`src/rtl/keccak_round_ctrl_if.sv`:
```
// Round-constant table and iota lane bus for keccak_round_ctrl.
// master is the permutation/table side, slave is the round controller.
interface keccak_round_ctrl_if;
  logic [4:0]  lut_addr;
  logic [63:0] lut_q;
  logic [63:0] lane_in;
  logic        lane_valid;
  logic        lane_ready;
  logic [63:0] lane_out;
  logic        lane_out_valid;

  modport master (
    output lut_q,
    output lane_in,
    output lane_valid,
    input  lut_addr,
    input  lane_ready,
    input  lane_out,
    input  lane_out_valid
  );

  modport slave (
    input  lut_q,
    input  lane_in,
    input  lane_valid,
    output lut_addr,
    output lane_ready,
    output lane_out,
    output lane_out_valid
  );
endinterface

```
`src/rtl/keccak_round_ctrl.sv`:
```
// Keccak-f[1600] round sequencer and iota stage.
// Steps rounds 0..NR-1 and XORs each round constant into A[0][0].
module keccak_round_ctrl #(
  parameter int NR      = 24,
  parameter int LUT_LAT = 1
) (
  input  logic               clk,
  input  logic               rst,
  input  logic               start,
  output logic [4:0]         round_idx,
  output logic               busy,
  output logic               done,
  keccak_round_ctrl_if.slave bus
);

  localparam int CW = (LUT_LAT > 1) ? $clog2(LUT_LAT + 1) : 1;
  localparam logic [4:0]    LAST = 5'(NR - 1);
  localparam logic [CW-1:0] LAT  = CW'(LUT_LAT);

  typedef enum logic [1:0] {
    S_IDLE,
    S_SETTLE,
    S_WAIT,
    S_FINISH
  } state_t;

  state_t        state, state_n;
  logic [4:0]    round_q, round_n;
  logic [CW-1:0] cnt, cnt_n;
  logic [63:0]   out_q, out_n;
  logic          lov_q, lov_n;
  logic          done_q, done_n;

  always_ff @(posedge clk or negedge rst) begin
    if (!rst) begin
      state   <= S_IDLE;
      round_q <= '0;
      cnt     <= '0;
      out_q   <= '0;
      lov_q   <= 1'b0;
      done_q  <= 1'b0;
    end else begin
      state   <= state_n;
      round_q <= round_n;
      cnt     <= cnt_n;
      out_q   <= out_n;
      lov_q   <= lov_n;
      done_q  <= done_n;
    end
  end

  always_comb begin
    state_n = state;
    round_n = round_q;
    cnt_n   = cnt;
    out_n   = out_q;
    lov_n   = 1'b0;
    done_n  = 1'b0;
    unique case (state)
      S_IDLE: begin
        if (start) begin
          state_n = S_SETTLE;
          round_n = '0;
          cnt_n   = LAT;
        end
      end
      S_SETTLE: begin
        // Saturating so a zero-latency table still costs one cycle
        cnt_n = (cnt == '0) ? '0 : cnt - CW'(1);
        if (cnt <= CW'(1)) state_n = S_WAIT;
      end
      S_WAIT: begin
        if (bus.lane_valid) begin
          out_n = bus.lane_in ^ bus.lut_q;
          lov_n = 1'b1;
          if (round_q == LAST) begin
            state_n = S_FINISH;
          end else begin
            round_n = round_q + 5'd1;
            cnt_n   = LAT;
            state_n = S_SETTLE;
          end
        end
      end
      S_FINISH: begin
        done_n  = 1'b1;
        round_n = '0;
        state_n = S_IDLE;
      end
      default: state_n = S_IDLE;
    endcase
  end

  assign bus.lut_addr       = round_q;
  assign bus.lane_ready     = (state == S_WAIT);
  assign bus.lane_out       = out_q;
  assign bus.lane_out_valid = lov_q;
  assign round_idx          = round_q;
  assign busy               = (state != S_IDLE);
  assign done               = done_q;

endmodule

```
`src/flat_wrapper.sv`:
```
// flat-port wrapper written by rule: the top's interface ports become plain ports
module keccak_round_ctrl_flat 
#(
  parameter int NR      = 24,
  parameter int LUT_LAT = 1
)
  (clk, rst, start, round_idx, busy, done, bus_lut_q, bus_lane_in, bus_lane_valid, bus_lut_addr, bus_lane_ready, bus_lane_out, bus_lane_out_valid);
  keccak_round_ctrl_if bus_i ();
  input  logic clk;
  input  logic rst;
  input  logic start;
  output logic [4:0] round_idx;
  output logic busy;
  output logic done;
  input wire logic [$bits(bus_i.lut_q)-1:0] bus_lut_q;
  input wire logic [$bits(bus_i.lane_in)-1:0] bus_lane_in;
  input wire logic [$bits(bus_i.lane_valid)-1:0] bus_lane_valid;
  output wire logic [$bits(bus_i.lut_addr)-1:0] bus_lut_addr;
  output wire logic [$bits(bus_i.lane_ready)-1:0] bus_lane_ready;
  output wire logic [$bits(bus_i.lane_out)-1:0] bus_lane_out;
  output wire logic [$bits(bus_i.lane_out_valid)-1:0] bus_lane_out_valid;
  assign bus_i.lut_q = bus_lut_q;
  assign bus_i.lane_in = bus_lane_in;
  assign bus_i.lane_valid = bus_lane_valid;
  assign bus_lut_addr = bus_i.lut_addr;
  assign bus_lane_ready = bus_i.lane_ready;
  assign bus_lane_out = bus_i.lane_out;
  assign bus_lane_out_valid = bus_i.lane_out_valid;
  keccak_round_ctrl #(.NR(NR), .LUT_LAT(LUT_LAT)) u_core (.clk(clk), .rst(rst), .start(start), .round_idx(round_idx), .busy(busy), .done(done), .bus(bus_i));
endmodule
```
`config.mk`:
```
export PLATFORM = asap7
export DESIGN_NAME = keccak_round_ctrl_flat
export DESIGN_NICKNAME = d
export VERILOG_FILES = /design/src/rtl/keccak_round_ctrl_if.sv /design/src/rtl/keccak_round_ctrl.sv /design/src/flat_wrapper.sv
export SDC_FILE = /design/constraint.sdc
export NUM_CORES = 1
export LEC_CHECK = 0
export ABC_AREA = 1
export BUFFER_PORTS_ARGS = -buffer_cell BUFx2_ASAP7_75t_R
export CORE_ASPECT_RATIO = 1.1
export CORE_MARGIN = 1.5
export CORE_UTILIZATION = 45
export CORNER = WC
export CTS_BUF_LIST = BUFx8_ASAP7_75t_R
export DETAILED_ROUTE_END_ITERATION = 8
export PLACE_DENSITY = 0.86
export SLEW_MARGIN = 10
export SYNTH_ARGS = -nofsm -noshare
export SYNTH_HDL_FRONTEND = slang
export SYNTH_SLANG_ARGS = --single-unit
```
`constraint.sdc`:
```
# times in ps, capacitances in fF
create_clock -name clk -period 380 [get_ports clk]
set_clock_uncertainty 5 [all_clocks]
set_input_delay 38 -clock clk [delete_from_list [all_inputs] [get_ports clk]]
set_output_delay 38 -clock clk [all_outputs]
set_load 1 [all_outputs]
```
`asap7_excerpts/config.mk`:
```
# Some lines of asap7/config.mk
# A value set with ?= is a default, which the design's own settings replace.
export DONT_USE_CELLS          = *x1p*_ASAP7* *xp*_ASAP7*
export DONT_USE_CELLS          += SDF* ICG*
export IO_PLACER_H             ?= M4
export IO_PLACER_V             ?= M5
export PLACE_DENSITY ?= 0.60
export MIN_ROUTING_LAYER       ?= M2
export MIN_CLK_ROUTING_LAYER   ?= M4
export MAX_ROUTING_LAYER       ?= M7
```
`asap7_excerpts/tech.lef`:
```
# Some lines of asap7/lef/asap7_tech_1x_201209.lef
LAYER M1
  TYPE ROUTING ;
  DIRECTION VERTICAL ;
  PITCH 0.036 ;
  WIDTH 0.018 ;
END M1
LAYER M2
  TYPE ROUTING ;
  DIRECTION HORIZONTAL ;
  WIDTH 0.018 ;
  PITCH 0.045 0.036 ;
END M2
LAYER M3
  TYPE ROUTING ;
  DIRECTION VERTICAL ;
  PITCH 0.036 ;
  WIDTH 0.018 ;
END M3
LAYER M4
  TYPE ROUTING ;
  DIRECTION HORIZONTAL ;
  PITCH 0.048 ;
  WIDTH 0.024 ;
END M4
LAYER M5
  TYPE ROUTING ;
  DIRECTION VERTICAL ;
  PITCH 0.048 ;
  WIDTH 0.024 ;
END M5
LAYER M6
  TYPE ROUTING ;
  DIRECTION HORIZONTAL ;
  PITCH 0.064 ;
  WIDTH 0.032 ;
END M6
LAYER M7
  TYPE ROUTING ;
  DIRECTION VERTICAL ;
  PITCH 0.064 ;
  WIDTH 0.032 ;
  TYPE ROUTING ;
  DIRECTION VERTICAL ;
END M7
# Some lines of asap7/lef/asap7sc7p5t_28_R_1x_220121a.lef
SITE asap7sc7p5t
  CLASS CORE ;
  SIZE 0.054 BY 0.270 ;
END asap7sc7p5t
```
`asap7_excerpts/setRC.tcl`:
```
# Some lines of asap7/setRC.tcl
# Resistance in kohm and capacitance in fF, per um of wire. Final timing uses extracted values instead.
set_layer_rc -layer M2 -resistance 4.62311E-02 -capacitance 1.84542E-01
set_layer_rc -layer M3 -resistance 3.63251E-02 -capacitance 1.53955E-01
set_layer_rc -layer M4 -resistance 2.03083E-02 -capacitance 1.89434E-01
set_layer_rc -layer M5 -resistance 1.93005E-02 -capacitance 1.71593E-01
set_layer_rc -layer M6 -resistance 1.18619E-02 -capacitance 1.76146E-01
set_layer_rc -layer M7 -resistance 1.25311E-02 -capacitance 1.47030E-01
set_wire_rc -signal -resistance 3.23151E-02 -capacitance 1.73323E-01
set_wire_rc -clock -resistance 5.13971E-02 -capacitance 1.44549E-01
```
`asap7_excerpts/cells.lib`:
```
/* An excerpt, not the whole library; the values are those that the flow read. Cells: for some kinds
   of gate, the type with the most total area after synthesis. Some cells of the worst setup path
   after layout are included. Delay tables are given for some arcs of that path, cut to the rows and
   columns near its slews and loads. Further tables are examples, with their first few index points
   only. Units and nominal conditions, the same in each file, are given once. Everything else is
   left out. */
/* asap7/lib/NLDM/asap7sc7p5t_AO_RVT_SS_nldm_211120.lib.gz */
library (asap7sc7p5t_AO_RVT_SS_nldm_211120) {
  delay_model : table_lookup;
  capacitive_load_unit (1,ff);
  leakage_power_unit : "1pW";
  time_unit : "1ps";
  voltage_unit : "1V";
  nom_temperature : 100;
  nom_voltage : 0.63;
  operating_conditions (PVT_0P63V_100C) {
    process : 1;
    temperature : 100;
    voltage : 0.63;
  }
  cell (AO21x2_ASAP7_75t_R) {
    area : 0.10206;
    leakage_power () {
      value : 2239.41;
    }
    pin (Y) {
      direction : output;
      function : "(A1 * A2) + (B)";
    }
    pin (A1) {
      direction : input;
      capacitance : 0.514953;
      rise_capacitance : 0.514953;
      fall_capacitance : 0.508024;
    }
    pin (A2) {
      direction : input;
      capacitance : 0.529686;
      rise_capacitance : 0.529686;
      fall_capacitance : 0.529582;
    }
    pin (B) {
      direction : input;
      capacitance : 0.530288;
      rise_capacitance : 0.526534;
      fall_capacitance : 0.530288;
    }
  }
}
/* asap7/lib/NLDM/asap7sc7p5t_INVBUF_RVT_SS_nldm_220122.lib.gz */
library (asap7sc7p5t_INVBUF_RVT_SS_nldm_211120) {
  lu_table_template (delay_template_7x7_x1) {
    variable_1 : input_net_transition;
    variable_2 : total_output_net_capacitance;
  }
  cell (BUFx2_ASAP7_75t_R) {
    area : 0.0729;
    pin (Y) {
      direction : output;
      function : "A";
      timing () {
        related_pin : "A";
        timing_sense : positive_unate;
        timing_type : combinational;
        cell_rise (delay_template_7x7_x1) {
          index_1 ("40, 80");
          index_2 ("1.44, 2.88");
          values ( \
            "36.702, 41.9959", \
            "46.8935, 52.3365" \
          );
        }
        cell_fall (delay_template_7x7_x1) {
          index_1 ("20, 40, 80");
          index_2 ("1.44, 2.88, 5.76, 11.52");
          values ( \
            "32.9584, 37.607, 45.5072, 60.0092", \
            "39.9892, 44.6455, 52.5143, 66.8659", \
            "51.0861, 56.051, 64.2226, 78.8034" \
          );
        }
      }
    }
    pin (A) {
      direction : input;
      capacitance : 0.5065;
      rise_capacitance : 0.5065;
      fall_capacitance : 0.506375;
    }
  }
  cell (INVx1_ASAP7_75t_R) {
    area : 0.04374;
    leakage_power () {
      value : 707.158;
    }
    pin (Y) {
      direction : output;
      function : "!A";
    }
    pin (A) {
      direction : input;
      capacitance : 0.578766;
      rise_capacitance : 0.578766;
      fall_capacitance : 0.578112;
    }
  }
}
/* asap7/lib/NLDM/asap7sc7p5t_SEQ_RVT_SS_nldm_220123.lib */
library (asap7sc7p5t_SEQ_RVT_SS_nldm_220123) {
  lu_table_template (delay_template_7x7) {
    variable_1 : input_net_transition;
    variable_2 : total_output_net_capacitance;
  }
  power_lut_template (passive_power_template_7x1) {
    variable_1 : input_transition_time;
  }
  cell (DFFASRHQNx1_ASAP7_75t_R) {
    area : 0.37908;
    leakage_power () {
      value : 4004.39;
    }
    pin (QN) {
      direction : output;
      function : "IQN";
      timing () {
        related_pin : "CLK";
        timing_sense : non_unate;
        timing_type : rising_edge;
        cell_fall (delay_template_7x7) {
          index_1 ("20, 40");
          index_2 ("1.44, 2.88, 5.76");
          values ( \
            "95.2297, 109.433, 129.978", \
            "102.134, 116.347, 136.878" \
          );
        }
      }
    }
    pin (CLK) {
      direction : input;
      capacitance : 0.433982;
      rise_capacitance : 0.433982;
      fall_capacitance : 0.433396;
      internal_power () {
        when : "(!D * !RESETN * !SETN * !QN)";
        rise_power (passive_power_template_7x1) {
          index_1 ("5, 10, 20");
          values ( \
            "0.212268, 0.210696, 0.208206" \
          );
        }
      }
    }
    pin (D) {
      direction : input;
      capacitance : 0.527811;
      rise_capacitance : 0.527811;
      fall_capacitance : 0.521693;
    }
    pin (RESETN) {
      direction : input;
      capacitance : 0.704025;
      rise_capacitance : 0.704025;
      fall_capacitance : 0.701066;
    }
    pin (SETN) {
      direction : input;
      capacitance : 1.02641;
      rise_capacitance : 1.02641;
      fall_capacitance : 1.0259;
    }
    ff (IQN,IQNN) {
      clear : "!SETN";
      clocked_on : "CLK";
      next_state : "!D";
      preset : "!RESETN";
    }
  }
}
/* asap7/lib/NLDM/asap7sc7p5t_SIMPLE_RVT_SS_nldm_211120.lib.gz */
library (asap7sc7p5t_SIMPLE_RVT_SS_nldm_211120) {
  lu_table_template (delay_template_7x7_x1) {
    variable_1 : input_net_transition;
    variable_2 : total_output_net_capacitance;
  }
  cell (NAND2x1_ASAP7_75t_R) {
    area : 0.08748;
    pin (Y) {
      direction : output;
      function : "(!A) + (!B)";
      timing () {
        related_pin : "A";
        timing_sense : negative_unate;
        timing_type : combinational;
        cell_rise (delay_template_7x7_x1) {
          index_1 ("10, 20, 40");
          index_2 ("1.44, 2.88, 5.76");
          values ( \
            "21.5823, 30.9931, 49.4975", \
            "25.1208, 34.5319, 53.1347", \
            "32.5429, 42.1174, 60.3528" \
          );
        }
      }
    }
    pin (A) {
      direction : input;
      capacitance : 0.924899;
      rise_capacitance : 0.924899;
      fall_capacitance : 0.89242;
    }
    pin (B) {
      direction : input;
      capacitance : 0.924444;
      rise_capacitance : 0.924352;
      fall_capacitance : 0.924444;
    }
  }
  cell (NOR2x1_ASAP7_75t_R) {
    area : 0.08748;
    leakage_power () {
      value : 1352.53;
    }
    pin (Y) {
      direction : output;
      function : "(!A * !B)";
    }
    pin (A) {
      direction : input;
      capacitance : 0.940205;
      rise_capacitance : 0.913092;
      fall_capacitance : 0.940205;
    }
    pin (B) {
      direction : input;
      capacitance : 0.955654;
      rise_capacitance : 0.955654;
      fall_capacitance : 0.953931;
    }
  }
  cell (XOR2x2_ASAP7_75t_R) {
    area : 0.16038;
    leakage_power () {
      value : 3291.53;
    }
    pin (Y) {
      direction : output;
      function : "(A * !B) + (!A * B)";
    }
    pin (A) {
      direction : input;
      capacitance : 0.847255;
      rise_capacitance : 0.783507;
      fall_capacitance : 0.847255;
    }
    pin (B) {
      direction : input;
      capacitance : 0.901156;
      rise_capacitance : 0.901156;
      fall_capacitance : 0.893152;
    }
  }
}
```
After elaboration in Yosys (flattened, before gate mapping)
Cells that the tools add are included.
{"block": "classes", "add_sub_neg": 1, "n_eq_ne": 7, "n_mux": 11, "bitwise": 1, "reduce_logical": 6}
{"op": "$xor 64x64->64", "count": 1}
{"op": "$mux 5", "count": 3}
{"op": "$pmux 5 s3", "count": 1}
{"op": "$pmux 2 s4", "count": 1}
{"op": "$mux 2", "count": 3}
{"op": "$ne 2x2->1 const B", "count": 3}
{"op": "$add 5x1->5 const B", "count": 1}
{"op": "$eq 5x5->1 const B", "count": 1}
{"op": "$eq 2x2->1 const B", "count": 2}
{"op": "$reduce_and 2->1", "count": 2}
{"op": "$reduce_and 4->1", "count": 1}
{"op": "$mux 1", "count": 3}
{"op": "$reduce_bool 3->1", "count": 1}
{"op": "$eq 2x1->1 const B", "count": 1}
{"op": "$logic_not 2->1", "count": 1}
{"op": "$reduce_bool 2->1", "count": 1}
{"block": "totals", "reg_bits": 73, "output_inout_bits": 78, "word_cells": 31}

Longest topological paths before layout
{"block": "logic_depth", "depth_word": 4, "mapped_depth": 7}

Worst setup path after synthesis
Ideal clock, no wire load.
{"block": "synth_path", "kind": "register to register", "startpoint": "register u_core.state[0]", "endpoint": "register u_core.out_q[0] (netlist: u_core.bus.lane_out[0])", "setup_ps": 33.8, "arrival_time_ps": 320.8, "t_required_ps": 341.2, "slack_ps": 20.4, "stages_incl_launch_ff": 7, "period_less_slack_ps": 359.6, "cell_sequence": "DFFASRHQNx1 > NAND2x2 > NOR2x2 > BUFx12f > BUFx12f > NOR2x1 > AO21x2"}
{"block": "synth_via", "elab_chain_len": 2}
{"item": "start, declared", "line_no": "keccak_round_ctrl.sv:27", "rtl": "state_t state, state_n;"}
{"item": "start signal, assigned", "line_no": "keccak_round_ctrl.sv:43", "rtl": "state <= state_n;"}
{"item": "$eq 2x2->1", "line_no": "keccak_round_ctrl.sv:59", "rtl": "unique case (state)"}
{"item": "$reduce_and 2->1 (no source line)"}
{"item": "end signal, assigned", "line_no": "keccak_round_ctrl.sv:46", "rtl": "out_q <= out_n;"}
{"item": "end, declared", "line_no": "keccak_round_ctrl.sv:30", "rtl": "logic [63:0] out_q, out_n;"}
Every way passes these cells.
A chain may end at the register's enable or synchronous reset.

Worst setup path after layout
{"block": "layout_path", "startpoint": "register u_core.state[1]", "endpoint": "output port busy"}
{"block": "layout_via", "elab_chain_len": 1}
{"item": "$reduce_bool 2->1", "line_no": "keccak_round_ctrl.sv:99", "rtl": "assign busy = (state != S_IDLE);"}
{"item": "end, declared", "line_no": "flat_wrapper.sv:13", "rtl": "output logic busy;"}
Every way passes these cells.

Cells and area after synthesis, for the excerpt's cell types
{"cell_type": "DFFASRHQNx1", "count": 73, "total_area_um2": 27.673}
{"cell_type": "XOR2x2", "count": 64, "total_area_um2": 10.264}
{"cell_type": "NOR2x1", "count": 73, "total_area_um2": 6.386}
{"cell_type": "AO21x2", "count": 50, "total_area_um2": 5.103}
{"cell_type": "INVx1", "count": 72, "total_area_um2": 3.149}
{"cell_type": "NAND2x1", "count": 5, "total_area_um2": 0.437}
{"cell_type": "BUFx2", "count": 5, "total_area_um2": 0.364}
{"cell_type": "types not in the excerpt (17)", "count": 61, "total_area_um2": 7.625}
{"cell_type": "total", "count": 403, "total_area_um2": 61.003}

Cell delays on the worst setup path of the routed design
Extracted parasitics: loads include the wires, and delays are computed at the effective capacitance, not at the whole load.
{"block": "layout_launch", "kind": "register to output", "launch_clk_at_ps": 73.5}
{"cell_type": "DFFASRHQNx1", "pins": "CLK->QN", "edge_in_out": "rise->fall", "input_wire_delay_ps": 0.0, "input_slew_ps": 21.9, "fanout": 2, "load_cap_fF": 2.52, "cell_delay_ps": 106.3, "t_out_ps": 179.8}
{"cell_type": "BUFx2", "pins": "A->Y", "edge_in_out": "fall->fall", "input_wire_delay_ps": 0.2, "input_slew_ps": 57.0, "fanout": 3, "load_cap_fF": 3.87, "cell_delay_ps": 52.1, "t_out_ps": 232.1}
{"cell_type": "NAND2x1", "pins": "A->Y", "edge_in_out": "fall->rise", "input_wire_delay_ps": 0.3, "input_slew_ps": 28.5, "fanout": 3, "load_cap_fF": 2.83, "cell_delay_ps": 37.3, "t_out_ps": 269.7}
{"cell_type": "BUFx2", "pins": "A->Y", "edge_in_out": "rise->rise", "input_wire_delay_ps": 0.3, "input_slew_ps": 52.6, "fanout": 1, "load_cap_fF": 1.56, "cell_delay_ps": 40.3, "t_out_ps": 310.3}
{"block": "layout_path_end", "arrival_time_ps": 310.5, "t_required_ps": 337.0, "slack_ps": 26.5}

==> flow_summary_export.csv <==
group,metric,value,unit
status,outcome,"complete, no violations",
pwr,leakagePower,793,nW
worst_hold_path,hp-class,"in2async",
sta,finalCriticalPeriod,353,ps
floorplanning,core,132,µm²
sta,hold_viol,0,
worst_setup_path,critPathTopFamily,"flip-flops",
drt,route.detailed.drc,0,
floorplanning,dieArea,214,µm²
synth,synth_area,61.0,µm²
worst_setup_path,critPathMaxStageDelay,106,ps
global_routing,grt_overflow,0,
global_routing,grt_pass1_vias,4405,
cells_and_area,antenna_cells,0,
drt,m4_length,200,µm
synth,synth_xor_area_share,16.8,%
worst_setup_path,cp-start-kind,"flip-flop",
drt,dr_wl_m3,620,µm
drt,wl_m2,453,µm
sta,hold_slack,9.55,ps
clocking,cts_buffer_depth,2,
global_routing,grt_max_degree,41,
clocking,clk_pin_slew,24,ps
drt,ant_nets,0,
floorplanning,num_rows,44,
sta,fin_crit_sh,93.0,%
floorplanning,die_h,15.2,µm
drt,vias,4402,
clocking,cts_max_level,3,
worst_setup_path,cpMostUsedCell,"BUFx2",
worst_setup_path,path_max_fanout,3,
sta,tns,0,ps
clocking,clock_latency,75,ps
pwr,vdd_drop_max,5.22,mV
cells_and_area,fin_nets,824,
worst_setup_path,path_class,"reg2out",
cells_and_area,layout-drive-gt1-share,52.4,%
clocking,cts_buffers,9,
drt,drt_first_pass_iters,3,
floorplanning,io_pins,210,
synth,ys_types,24,
sta,relSlewSlack,52.9,%
worst_setup_path,path_buf_inv,2,
drt,drt-wirelength-per-cell,1.78,µm
sta,rsz0062_at_grt,"no",
cells_and_area,final_area,82.5,µm²
synth,netlist_instances,403,
synth,yosys.area_share.simple,13.1,%
cells_and_area,nFillCells,625,
drt,viasPerCell,5.61,
worst_setup_path,cp.depth,3,
placement,port_buffers,209,
synth,synth_comb_area_leader,"XOR/XNOR gates",
drt,drt-initial-drc-count,82,
worst_setup_path,reg2reg_depth,6,
sta,finalSetupViolations,0,
synth,synth_compound_area_share,13.8,%
floorplanning,die_width,14.1,µm
synth,yosysWarnings,1,
synth,yosys.area_share.adder,0,%
global_routing,grt_pass1_wl,2140,µm
drt,wirelength,1390,µm
synth,ys_ff_latch,73,
placement,place_hpwl,1180,µm
placement,gp_congestion,0.538,
cells_and_area,synthToLayoutAreaGrowth,35.2,%
synth,postSynthAreaPerCell,0.151,µm²
synth,yosysSeqAreaShare,45.4,%
worst_setup_path,cp.required,337,ps
sta,tightestPinTransition,151,ps
pwr,powerDensity,11600,mW/mm²
worst_setup_path,end_kind,"output pin",
placement,placed_area,80.0,µm²
worst_setup_path,critical-path-slowest-cell,"DFFASRHQNx1",
worst_setup_path,cp_data_arrival_time,310,ps
global_routing,grt_usage,7.74,%
job,maxCapViolCount,0,
floorplanning,start_util,46.4,%
clocking,cts_num_sinks,73,
sta,fmax,2.83,GHz
worst_setup_path,path_cells,"BUFx2, NAND2x1, BUFx2",
clocking,cts_root_buf,"BUFx8",
sta,maxSlewViolCount,0,
clocking,cts_tree,"done",
==> through the flow <==
stage / std cells / util, % / setup slack (ps) / total power (W)
2_1_floorplan: 475 / - / 20.4 / 0.000685
3_3_place_gp: 766 / 60.9 / 22.5 / 0.000814
3_5_place_dp: 766 / 60.9 / 9.84 / 0.000822
4_1_cts: 783 / 62.6 / 9.89 / 0.000961
5_1_grt: 784 / 62.7 / 11.8 / 0.000997
6_report: 784 / 62.7 / 26.5 / 0.000956
==> flip-flops by register name, summed over array words and instances (netlist names) <==
signal / cells
u_core.bus.lane_out: 64
u_core.bus.lut_addr: 5
u_core.state: 2
u_core.bus.lane_out_valid: 1
u_core.done: 1
==> power by group <==
part / internal [W] / switching, W
Combinational: 0.000256 / 0.000204
Sequential: 0.000297 / 0.0000623
Clock: 0.0000739 / 0.0000626
Total: 0.000627 / 0.000328
==> cells in the mapped netlist (all sizes together) <==
master / number / share of area, %
BUF: 19 / 5.2
AOI21: 5 / 0.96
NOR3: 1 / 0.26
OAI21: 10 / 1.9
NOR2: 75 / 11
NAND2: 7 / 1.2
DFFASRHQN: 73 / 45
NAND3: 1 / 0.26
OAI22: 1 / 0.24
INV: 77 / 5.7
AO21: 65 / 11
OR3: 2 / 0.29
XOR2: 64 / 17
AND2: 1 / 0.14
TIEHI: 1 / 0.072
OA21: 1 / 0.17
==> logic make-up (layout without fill, tap and decap cells) <==
family / Yosys count / in the layout
xor gates and xnor gates: 64 / 64
other: 1 / 73
DFF: 73 / 73
buffers and inverters: 96 / 317
and+or+nand+nor: 87 / 87
AOI/OAI and AO/OA: 82 / 82
==> path summary, 6_finish.rpt <==
| kind | end | start | slack [ps] |
|---|---|---|---|
| max | busy | u_core.state[1]$_DFFE_PN0P_ | 27 |
| min | u_core.bus.lane_out[23]$_DFFE_PN0P_ | rst | 10 |
| max reg2reg | u_core.bus.lut_addr[3]$_DFFE_PN0P_ | u_core.state[1]$_DFFE_PN0P_ | 27 |
| min reg2reg | u_core.done$_DFF_PN0_ | u_core.state[0]$_DFFE_PN0P_ | 100 |
| max in group asynchronous | u_core.bus.lane_out[1]$_DFFE_PN0P_ | rst | 300 |
| min in group clk | u_core.bus.lut_addr[0]$_DFFE_PN0P_ | bus_lane_valid | 18 |
==> final cells by class <==
class	count	area [µm²]	share of cell area [%]
sequential	73	27.7	33.6
multi-input combinational	233	26.7	32.3
timing repair buffer	225	16.8	20.4
inverter	77	3.46	4.19
tie	73	3.19	3.87
tap	88	2.57	3.11
clock buffer	10	1.75	2.12
clock inverter	5	0.379	0.460
==> cell usage in the layout (no fill, tap or decap), types with 2 or more instances in the layout <==
| master | count |
|---|---|
| OAI21x1 | 10 |
| INVx2 | 6 |
| AO21x1 | 15 |
| OR3x1 | 2 |
| INVx3 | 2 |
| NAND2x1 | 5 |
| NOR2x1 | 73 |
| BUFx2 | 217 |
| TIEHIx1 | 73 |
| NAND2x2 | 2 |
| INVx1 | 72 |
| BUFx3 | 3 |
| NOR2x2 | 2 |
| BUFx6f | 4 |
| AOI21x1 | 5 |
| AO21x2 | 50 |
| XOR2x2 | 64 |
| BUFx8 | 10 |
| DFFASRHQNx1 | 73 |
==> routing by layer <==
| metal | vias up | GRT usage, % | share of wire, % |
|---|---|---|---|
| M1 | 1706 | - | - |
| M2 | 2247 | 15.2 | 33 |
| M3 | 344 | 14.5 | 45 |
| M4 | 105 | 4.63 | 14 |
| M5 | 0 | 3.98 | 8.4 |
| M6 | 0 | 0 | 0 |
| M7 | - | 0 | 0 |
==> timing repair <==
item                                   CTS  global route
hold buffers                             2             0
setup buffers                            0             1
setup endpoints to repair                0             1
endpoints found under the hold margin   12             0
resized for setup                        0             0
==> worst min-delay path, cell delays in order <==
cell and delay [ps]:
BUFx2 19, BUFx3 25, BUFx2 52
Power figures use the tool's default switching activity.
